===== src/rtl/pipe_pkg.sv =====
// Shared definitions for the pipeline-stage skid register: payload defaults,
// the occupancy-encoded state type and a packed payload record.
package pipe_pkg;

    localparam int PC_W_DEF   = 32;
    localparam int INST_W_DEF = 32;

    localparam logic [INST_W_DEF-1:0] ZeroWord    = '0;
    localparam logic [INST_W_DEF-1:0] NopInstDef  = ZeroWord;

    // State encoding equals the number of held entries, so the state register
    // doubles as the occupancy output.
    typedef enum logic [1:0] {
        EMPTY = 2'd0,
        ONE   = 2'd1,
        FULL  = 2'd2
    } skid_state_t;

    typedef struct packed {
        logic [PC_W_DEF-1:0]   pc;
        logic [INST_W_DEF-1:0] inst;
    } pipe_payload_t;

endpackage


===== src/rtl/pipe_slot.sv =====
// One valid bit plus payload register. Clear wins over load; the payload is
// left untouched on clear because the output mux masks it on the valid bit.
module pipe_slot #(
    parameter int W = 64
) (
    input  logic         clk,
    input  logic         rst,
    input  logic         load,
    input  logic         clear,
    input  logic [W-1:0] d,
    output logic         valid,
    output logic [W-1:0] q
);

    // Valid/payload register with clear priority
    always_ff @(posedge clk or posedge rst) begin
        if (rst) begin
            valid <= 1'b0;
            q     <= '0;
        end else if (clear) begin
            valid <= 1'b0;
        end else if (load) begin
            valid <= 1'b1;
            q     <= d;
        end
    end

endmodule


===== src/rtl/pipe_reg_skid.sv =====
// Pipeline-stage register with a 2-entry skid buffer carrying {pc, inst}.
// Handshake: a transfer happens on a rising edge where valid and ready are
// both high on the same side (push = up_valid & up_ready, pop = dn_valid &
// dn_ready); dn_* stay stable while dn_valid is high and dn_ready is low,
// and up_ready is a register that depends only on the next occupancy.
module pipe_reg_skid
    import pipe_pkg::*;
#(
    parameter int                PC_W     = 32,
    parameter int                INST_W   = 32,
    parameter logic [INST_W-1:0] NOP_INST = {INST_W{1'b0}},
    parameter int                CNT_W    = 16
) (
    input  logic              clk,
    input  logic              rst,
    input  logic              flush,
    input  logic              up_valid,
    output logic              up_ready,
    input  logic [PC_W-1:0]   up_pc,
    input  logic [INST_W-1:0] up_inst,
    output logic              dn_valid,
    input  logic              dn_ready,
    output logic [PC_W-1:0]   dn_pc,
    output logic [INST_W-1:0] dn_inst,
    output logic [1:0]        occupancy,
    output logic [CNT_W-1:0]  bubble_cnt
);

    localparam int W = PC_W + INST_W;

    skid_state_t state;
    skid_state_t next_state;

    logic         push;
    logic         pop;
    logic         head_load;
    logic         head_clear;
    logic [W-1:0] head_d;
    logic         head_valid;
    logic [W-1:0] head_q;
    logic         skid_load;
    logic         skid_clear;
    logic         skid_valid;
    logic [W-1:0] skid_q;
    logic [W-1:0] up_word;

    assign up_word = {up_pc, up_inst};
    assign push    = up_valid & up_ready;
    assign pop     = head_valid & dn_ready;

    // Next-state and slot control; flush overrides every transfer
    always_comb begin
        next_state = state;
        head_load  = 1'b0;
        head_clear = 1'b0;
        head_d     = up_word;
        skid_load  = 1'b0;
        skid_clear = 1'b0;
        case (state)
            EMPTY: begin
                if (push) begin
                    head_load  = 1'b1;
                    next_state = ONE;
                end
            end
            ONE: begin
                if (push && pop) begin
                    head_load  = 1'b1;
                end else if (push) begin
                    skid_load  = 1'b1;
                    next_state = FULL;
                end else if (pop) begin
                    head_clear = 1'b1;
                    next_state = EMPTY;
                end
            end
            FULL: begin
                // up_ready is low here, so only the pop path exists
                if (pop) begin
                    head_d     = skid_q;
                    head_load  = 1'b1;
                    skid_clear = 1'b1;
                    next_state = ONE;
                end
            end
            default: begin
                head_clear = 1'b1;
                skid_clear = 1'b1;
                next_state = EMPTY;
            end
        endcase
        if (flush) begin
            head_load  = 1'b0;
            skid_load  = 1'b0;
            head_clear = 1'b1;
            skid_clear = 1'b1;
            next_state = EMPTY;
        end
    end

    // FSM state and registered up_ready
    always_ff @(posedge clk or posedge rst) begin
        if (rst) begin
            state    <= EMPTY;
            up_ready <= 1'b1;
        end else begin
            state    <= next_state;
            up_ready <= (next_state != FULL);
        end
    end

    pipe_slot #(.W(W)) u_head (
        .clk   (clk),
        .rst   (rst),
        .load  (head_load),
        .clear (head_clear),
        .d     (head_d),
        .valid (head_valid),
        .q     (head_q)
    );

    pipe_slot #(.W(W)) u_skid (
        .clk   (clk),
        .rst   (rst),
        .load  (skid_load),
        .clear (skid_clear),
        .d     (up_word),
        .valid (skid_valid),
        .q     (skid_q)
    );

    assign occupancy = state;
    assign dn_valid  = head_valid;
    assign dn_pc     = head_valid ? head_q[W-1:INST_W] : '0;
    assign dn_inst   = head_valid ? head_q[INST_W-1:0] : NOP_INST;

    // Saturating count of edges that see no valid output
    always_ff @(posedge clk or posedge rst) begin
        if (rst) begin
            bubble_cnt <= '0;
        end else if (!head_valid && (bubble_cnt != {CNT_W{1'b1}})) begin
            bubble_cnt <= bubble_cnt + CNT_W'(1);
        end
    end

    // Occupancy never reaches 3 and the skid slot is valid exactly when FULL
    always_ff @(posedge clk) begin
        if (!rst) begin
            assert (occupancy != 2'd3);
            assert ((state == FULL) == skid_valid);
            assert ((state != EMPTY) == head_valid);
        end
    end

endmodule


===== config.mk =====
export PLATFORM = ihp-sg13g2
export DESIGN_NAME = pipe_reg_skid
export DESIGN_NICKNAME = d
export VERILOG_FILES = /design/src/rtl/pipe_pkg.sv /design/src/rtl/pipe_slot.sv /design/src/rtl/pipe_reg_skid.sv
export SDC_FILE = /design/constraint.sdc
export NUM_CORES = 1
export LEC_CHECK = 0
export BUFFER_PORTS_ARGS = -buffer_cell sg13g2_buf_2
export CORE_MARGIN = 20
export CORE_UTILIZATION = 45
export CTS_CLUSTER_SIZE = 5
export DETAILED_ROUTE_END_ITERATION = 10
export PLACE_DENSITY = 0.65
export SYNTH_ARGS = -nofsm -noshare
export SYNTH_HDL_FRONTEND = slang
export SYNTH_SLANG_ARGS = --single-unit

===== constraint.sdc =====
create_clock -name clk -period 9.7 [get_ports clk]
set_input_delay 1.94 -clock clk [delete_from_list [all_inputs] [get_ports clk]]
set_output_delay 1.94 -clock clk [all_outputs]
set_load 0.005 [all_outputs]

Word level (Yosys, flattened, before mapping)
Cells that the tools add are included.
{ "word_totals": {"reg_bits": 148, "inputBits": 69, "word_cells": 51} }
{ "classes": {"n_addsub": 1, "bitwise": 4, "reduce_logical": 9, "eq_ne": 4, "n_mux": 27} }
{ "op_table": {"columns": ["cell", "count"], "rows": [
  ["$mux W64", 2],
  ["$mux W32", 2],
  ["$add A16 B1 Y16 const B", 1],
  ["$ne A16 B16 Y1 const B", 1],
  ["$mux W1", 13],
  ["$mux W2", 6],
  ["$pmux W2 S3", 1],
  ["$pmux W1 S2", 2],
  ["$reduce_and A2 Y1", 2],
  ["$reduce_or A2 Y1", 2],
  ["$pmux W1 S3", 1],
  ["$and A1 B1 Y1", 2],
  ["$eq A2 B1 Y1 const B", 1],
  ["$eq A2 B2 Y1 const B", 1],
  ["$logic_and A1 B1 Y1", 2],
  ["$logic_not A2 Y1", 1],
  ["$ne A2 B2 Y1 const B", 1],
  ["$not A1 Y1", 2],
  ["$reduce_bool A2 Y1", 1],
  ["$logic_not A1 Y1", 1]
]} }

Longest topological paths before layout
Gate-level depths: netlist of run 1.
{ "depth": {"depth_word": 8, "depth_mapped": 7, "mapped_depth_nobuf": 4} }

By module
A second synthesis of run 1 with hierarchy kept.
{ "hier_totals": {"hier_cells": 526, "area_unflattened_um2": 13043.7} }
{ "modules_own_cells": {"columns": ["module", "cells_per_inst", "instances", "area_per_inst_um2"], "rows": [
  ["pipe_slot", 140, 2, 4673.9],
  ["pipe_reg_skid", 246, 1, 3695.9]
]} }

Worst setup path before layout of run 1
OpenSTA, ideal clock, no wires.
{ "synth_path": {"path_type": "input to register", "from": "input port up_valid", "to": "register u_head.q[0]", "setup_ps": 122, "slack_ps": 6962, "path_stages": 6, "path_buffers": 2, "t_arrival_ps": 2616, "cell_sequence": "nor2b_1 > nand3_1 > a21oi_2 > buf_8 > buf_16 > mux2_1"} }
{ "synth_via": {"elab_chain_len": 7, "word_cells_on_any_way": 12, "classes_between": "mux: 8; bitwise: 2; reduce/logical: 2"} }
{ "synth_lines": {"columns": ["element", "line", "rtl"], "rows": [
  ["from (decl)", "pipe_reg_skid.sv:17", "input logic up_valid,"],
  ["$and A1 B1 Y1 (*)", "pipe_reg_skid.sv:48", "assign push = up_valid & up_ready;"],
  ["$mux W1 / $logic_and A1 B1 Y1 (equally long branches)", "pipe_reg_skid.sv:69, pipe_reg_skid.sv:67", null],
  ["$mux W1", "pipe_reg_skid.sv:67", "if (push && pop) begin"],
  ["$pmux W1 S2", "pipe_reg_skid.sv:59", "case (state)"],
  ["$mux W1", "pipe_reg_skid.sv:92", "if (flush) begin"],
  ["$not A1 Y1 (no line)", null, null],
  ["$reduce_and A2 Y1 (no line) (*)", null, null],
  ["to (signal assigned)", "pipe_slot.sv:19", "q <= '0;"],
  ["to (signal assigned)", "pipe_slot.sv:24", "q <= d;"],
  ["to (decl)", "pipe_slot.sv:12", "output logic [W-1:0] q"]
]} }
Every way passes the cells marked *; elsewhere a longest branch is shown, timed or not.
A chain may end at the register's enable or synchronous reset.

Worst setup path after layout of run 1
{ "layout_path": {"from": "register u_head.valid", "to": "output port dn_inst[24]"} }
{ "layout_via": {"elab_chain_len": 1} }
{ "layout_lines": {"columns": ["element", "line", "rtl"], "rows": [
  ["from (decl)", "pipe_slot.sv:11", "output logic valid,"],
  ["from (signal assigned)", "pipe_slot.sv:18", "valid <= 1'b0;"],
  ["from (signal assigned)", "pipe_slot.sv:21", "valid <= 1'b0;"],
  ["from (signal assigned)", "pipe_slot.sv:23", "valid <= 1'b1;"],
  ["$mux W32", "pipe_reg_skid.sv:135", "assign dn_inst = head_valid ? head_q[INST_W-1:0] : NOP_INST;"],
  ["to (decl)", "pipe_reg_skid.sv:24", "output logic [INST_W-1:0] dn_inst,"]
]} }
Every way passes these cells.

==> impl_metrics.csv, run 1 <==
group,metric,value,unit
outcome,outcome,"finished with violations",
outcome,violations,"max-fanout violations",
clock_tree,clk_path_buf_depth,3,
pwr,power_density,138.8,mW/mm2
final_layout,fillCellCount,1446,
critical_path,path_depth,7,
placement,gp_congestion,0.5531,
critical_path,crit_fanout,8,
detailed_routing,dr.pass1.iters,6,
clock_tree,post-cts-setup-buffers,0,
floorplan,die_area,0.04388,mm2
timing,period_share,37.39,%
grt,grt_pass1_wl,36120,um
placement,port_buffers,152,
floorplan,taps,0,
critical_path,arrival,1690,ps
detailed_routing,drt_iter0_drc,145,
grt,grt_pass1_vias,5124,
placement,place_inst,704,
clock_tree,hold_buffers,0,
critical_path,path_common_cell,"buf_1",
final_layout,final_cells,765,
final_layout,areaGrowthSynthToFinish,20.43,%
synth,synth_top_area_share,56.10,%
floorplan,core_area,0.02810,mm2
synth,synthTopCellsByCount,"190 x mux2_1, 148 x dfrbpq_1, 68 x and2_1",
detailed_routing,wire_per_inst,30.25,um
detailed_routing,drc,0,
detailed_routing,vias,4486,
critical_path,crit_family,"buffers and inverters",
critical_path,path_cells,"buf_1 -> buf_1 -> buf_1 -> buf_1 -> buf_1 -> and2_1 -> buf_2",
flow_run,max_cap_violations,0,
timing,finalClockSkew,10.58,ps
final_layout,nNetsFinal,824,
hold_path,worstHoldPathCells,1,
synth,synth.distinct_cells,32,
critical_path,slowest_delay,270,ps
synth,yosysSeqAreaShare,56.10,%
grt,grt_usage,7.139,%
clock_tree,cts_resized,0,
floorplan,fp.dieH,209.5,um
clock_tree,path_clk_slew,30,ps
synth,ys_ff_latch,148,
clock_tree,cts_htree_levels,5,
critical_path,start_kind,"flop",
grt,grt_max_degree,17,
detailed_routing,viasPerCell,5.864,
final_layout,final_util,55.38,%
timing,tightest_slew,375.8,ps
detailed_routing,wl_metal4,159,um
timing,drv_fanout,1,
critical_path,crit_type,"reg -> out",
clock_tree,insertion_delay,370,ps
timing,drv_slew,0,
synth,ys.flop_type,"dfrbpq_1",
critical_path,rr_worst_depth,11,
synth,synth_area_leader_cell,"dfrbpq_1",
floorplan,start_util,45.99,%
critical_path,critPathRequiredTime,7760,ps
clock_tree,clock_sinks,148,
pwr,power_leakage,913.2,nW
final_layout,fin_area,0.01556,mm2
synth,synth_warnings,1,
clock_tree,cts_buffers,49,
critical_path,rrSetupSlack,7190,ps
grt,antenna_found_initial,0,
final_layout,insertedDiodeCount,0,
hold_path,hp-class,"reg -> reg",
placement,place_area,0.01399,mm2
synth,syn_nets,589,
detailed_routing,detail-route-antenna-nets,0,
timing,fin_crit,3627,ps
floorplan,die_w,209.5,um
detailed_routing,wl_metal3,10830,um
clock_tree,cts_tree,"built",
final_layout,drive_above_1_share,27.84,%
timing,max-slew-margin-rel,85.01,%
synth,yosys-top-cells-area,"dfrbpq_1 56%, mux2_1 27%, and2_1 4.8%",
synth,syn_area,0.01292,mm2
timing,fmaxAchievable,275.7,MHz
timing,rsz0062_at_grt,"false",
synth,synthCells,520,
synth,postSynthAreaPerCell,24.85,um2
timing,finalSetupViolations,0,
pwr,ir_drop,2.770,mV
clock_tree,cts_root_buf,"buf_8",
detailed_routing,metal2Wirelength,12150,um
placement,dp_hpwl,17990,um
critical_path,end_kind,"primary output",
timing,hold_slack,298.3,ps
critical_path,crit_buf_inv,6,
detailed_routing,drt-total-wl,23140,um
synth,yosysMostFrequentCell,"mux2_1",
floorplan,placementRows,44,
timing,finalHoldViolCount,0,
floorplan,design.portCount,153,
critical_path,crit_slowest_cell,"dfrbpq_1",
grt,grt-ovfl-total,0,
timing,fin_setup_tns,0,ps
## report_power, final
part	internal, W	switching (W)
Clock	0.000492	0.000214
Sequential	0.00111	0.0000758
Combinational	0.000172	0.0000949
Total	0.00177	0.000384
## flip-flops by register name, indices dropped and copies added, names as in the netlist
register      flops
u_head.q         64
u_skid.q         64
bubble_cnt       16
occupancy         2
u_head.valid      1
up_ready          1
## area by class of cell
cell class	instances	area, um2	area share, %
clock inverter	12	65.32	0.4197
sequential	148	7250	46.58
clock buffer	49	1504	9.664
multi-input combinational	332	4861	31.23
inverter	10	54.43	0.3497
timing repair buffer	214	1829	11.75
## layout by cell type, fill, tap and decap left out, drive strengths merged, types with 2 or more instances in the layout
master and count:
buf 263, mux2 194, dfrbpq 148, and2 68, inv 22, nand2 10, a21oi 9, nand3 7
nor2 7, o21ai 6, nor3 6, nor4 5, xnor2 4, xor2 4, nor2b 4, nand4 3
nand2b 2
## per-stage QoR
stage | worst slack (ps) | power (W)
floorplan | 5029 | 0.001373
global placement | 5893 | 0.001452
detailed placement | 5833 | 0.001464
CTS | 6026 | 0.002177
global route | 5887 | 0.002249
finish | 6073 | 0.002160
## routing by layer
| metal | part of all wire (%) | global-route usage (%) |
|---|---|---|
| Metal2 | 53 | 17.08 |
| Metal5 | 0 | 0 |
| Metal4 | 0.69 | 0 |
| Metal3 | 47 | 12.01 |
## path summary, 6_finish.rpt
path / from / to
min reg2reg: bubble_cnt[11]$_DFFE_PP0P_ / bubble_cnt[11]$_DFFE_PP0P_
min in group asynchronous: rst / u_head.q[42]$_DFFE_PP0P_
max in group asynchronous: rst / u_head.q[26]$_DFFE_PP0P_
min: bubble_cnt[11]$_DFFE_PP0P_ / bubble_cnt[11]$_DFFE_PP0P_
max: u_head.valid$_DFFE_PP0P_ / dn_inst[24]
max reg2reg: u_head.valid$_DFFE_PP0P_ / u_head.q[25]$_DFFE_PP0P_
## logic make-up after synthesis
| kind of cell | share of synthesized area [%] |
|---|---|
| flops | 56.10 |
| simple gates | 8.129 |
| compound gates | 1.291 |
| mux | 27.29 |
| xor+xnor | 0.8985 |
| buf+inv | 6.290 |
Power figures use the tool's default switching activity.
==> inputs of run 2 (changes only) <==
- PLACE_DENSITY: 0.65 -> 0.68
- clock period: 9.7 -> 2.9 ns (I/O delays scaled with it)
==> impl_metrics.csv, run 2 (synthesis gave the netlist of run 1 again) <==
group,metric,value,unit
final_layout,final_util,55.53,%
final_layout,fillCellCount,1454,
detailed_routing,drt-total-wl,23740,um
pwr,ir_drop,6.447,mV
detailed_routing,metal2Wirelength,12350,um
critical_path,start_kind,"flop",
clock_tree,hold_buffers,0,
outcome,outcome,"finished with violations",
timing,period_share,72.87,%
placement,port_buffers,152,
clock_tree,cts_htree_levels,5,
clock_tree,post-cts-setup-buffers,0,
clock_tree,cts_tree,"built",
floorplan,die_area,0.04388,mm2
timing,fin_crit,2113,ps
critical_path,crit_slowest_cell,"dfrbpq_1",
placement,gp_congestion,0.5633,
critical_path,crit_family,"buffers and inverters",
critical_path,path_cells,"buf_1 -> buf_1 -> buf_1 -> buf_1 -> and2_1 -> buf_2",
timing,max-slew-margin-rel,89.87,%
detailed_routing,wire_per_inst,30.83,um
timing,finalSetupViolations,0,
floorplan,fp.dieH,209.5,um
critical_path,end_kind,"primary output",
floorplan,design.portCount,153,
clock_tree,path_clk_slew,30,ps
final_layout,insertedDiodeCount,0,
timing,finalClockSkew,3.790,ps
final_layout,final_cell_mix,"190 x mux2_1, 154 x buf_2, 148 x dfrbpq_1",
grt,grt-ovfl-total,0,
final_layout,top_regs,"u_head.q: 64 flops, u_skid.q: 64 flops, bubble_cnt: 16 flops",
clock_tree,cts_root_buf,"buf_8",
critical_path,arrival,1530,ps
floorplan,placementRows,44,
detailed_routing,dr.pass1.iters,4,
critical_path,crit_type,"reg -> out",
final_layout,ff_latch_area,0.007250,mm2
clock_tree,cts_buffers,49,
final_layout,drive_above_1_share,28.05,%
hold_path,hp-class,"reg -> reg",
grt,grt_pass1_vias,5226,
flow_run,max_cap_violations,0,
detailed_routing,wl_metal4,287,um
timing,finalHoldViolCount,0,
clock_tree,clock_sinks,148,
timing,fmaxAchievable,473.2,MHz
grt,grt_max_degree,17,
final_layout,fin_area,0.01561,mm2
detailed_routing,drt_iter0_drc,172,
critical_path,slowest_delay,260,ps
placement,dp_hpwl,18340,um
timing,drv_fanout,1,
placement,place_inst,709,
timing,rsz0062_at_grt,"false",
detailed_routing,vias,4605,
floorplan,die_w,209.5,um
floorplan,taps,0,
final_layout,final_common_cell,"mux2_1",
final_layout,nNetsFinal,829,
grt,grt_usage,7.321,%
detailed_routing,detail-route-antenna-nets,0,
detailed_routing,drc,0,
critical_path,crit_buf_inv,5,
detailed_routing,viasPerCell,5.981,
clock_tree,clk_path_buf_depth,3,
pwr,power_density,463.0,mW/mm2
outcome,violations,"max-fanout violations",
final_layout,multi_input_area,0.004861,mm2
critical_path,path_common_cell,"buf_1",
final_layout,final_cells,770,
timing,tightest_slew,254.0,ps
critical_path,critPathRequiredTime,2320,ps
detailed_routing,wl_metal3,11100,um
final_layout,areaGrowthSynthToFinish,20.75,%
timing,fin_setup_tns,0,ps
floorplan,core_area,0.02810,mm2
grt,antenna_found_initial,0,
clock_tree,insertion_delay,360,ps
grt,grt_pass1_wl,37080,um
timing,drv_slew,0,
clock_tree,cts_resized,0,
floorplan,start_util,45.99,%
pwr,power_leakage,906.5,nW
critical_path,crit_fanout,8,
placement,place_area,0.01404,mm2
## run 2: final cells by class
cell class                 count  area share (%)
clock inverter                12          0.4186
sequential                   148           46.46
timing repair buffer         219           11.98
multi-input combinational    332           31.15
clock buffer                  49           9.638
inverter                      10          0.3604
## run 2: final timing paths
path / from / endpoint / slack [ps] / cells past startpoint
worst max-delay path: u_head.valid$_DFFE_PP0P_ / dn_inst[2] / 790 / 6
worst min-delay path: bubble_cnt[11]$_DFFE_PP0P_ / bubble_cnt[11]$_DFFE_PP0P_ / 300 / 1
worst max register to register: occupancy[0]$_DFF_PP0_ / u_head.q[18]$_DFFE_PP0P_ / 1320 / 6
worst min register to register: bubble_cnt[11]$_DFFE_PP0P_ / bubble_cnt[11]$_DFFE_PP0P_ / 300 / 1
max in group asynchronous: rst / u_head.q[40]$_DFFE_PP0P_ / 1640 / 5
min in group asynchronous: rst / u_head.q[6]$_DFFE_PP0P_ / 650 / 3
## run 2: worst register-to-register path, stage delays in order, from the launching register on
cell	delay [ps]
dfrbpq_1	230
nand2b_1	150
nor2_2	220
buf_1	270
buf_1	270
mux2_1	210
mux2_1	110
## run 2: metrics by stage
step	power (W)	hold slack, ps	setup WS, ps
2_1_floorplan	0.004577	273.6	824.6
5_1_grt	0.007527	313.7	640.8
3_3_place_gp	0.004862	282.2	982.2
3_5_place_dp	0.004908	284.2	921.5
4_1_cts	0.007283	292.3	763.4
6_report	0.007226	295.6	786.8
## run 2: layer usage
layer | vias up | share of wire (%) | GRT usage, %
Metal2 | 2137 | 52 | 17.65
Metal4 | 0 | 1.2 | 0
Metal1 | 2427 | - | -
Metal3 | 41 | 47 | 12.21
Metal5 | - | 0 | 0
## run 2: power by group
| group | switching, W | total (W) | internal [W] |
|---|---|---|---|
| Clock | 0.000706 | 0.00235 | 0.00165 |
| Sequential | 0.000260 | 0.00397 | 0.00371 |
| Combinational | 0.000322 | 0.000900 | 0.000577 |
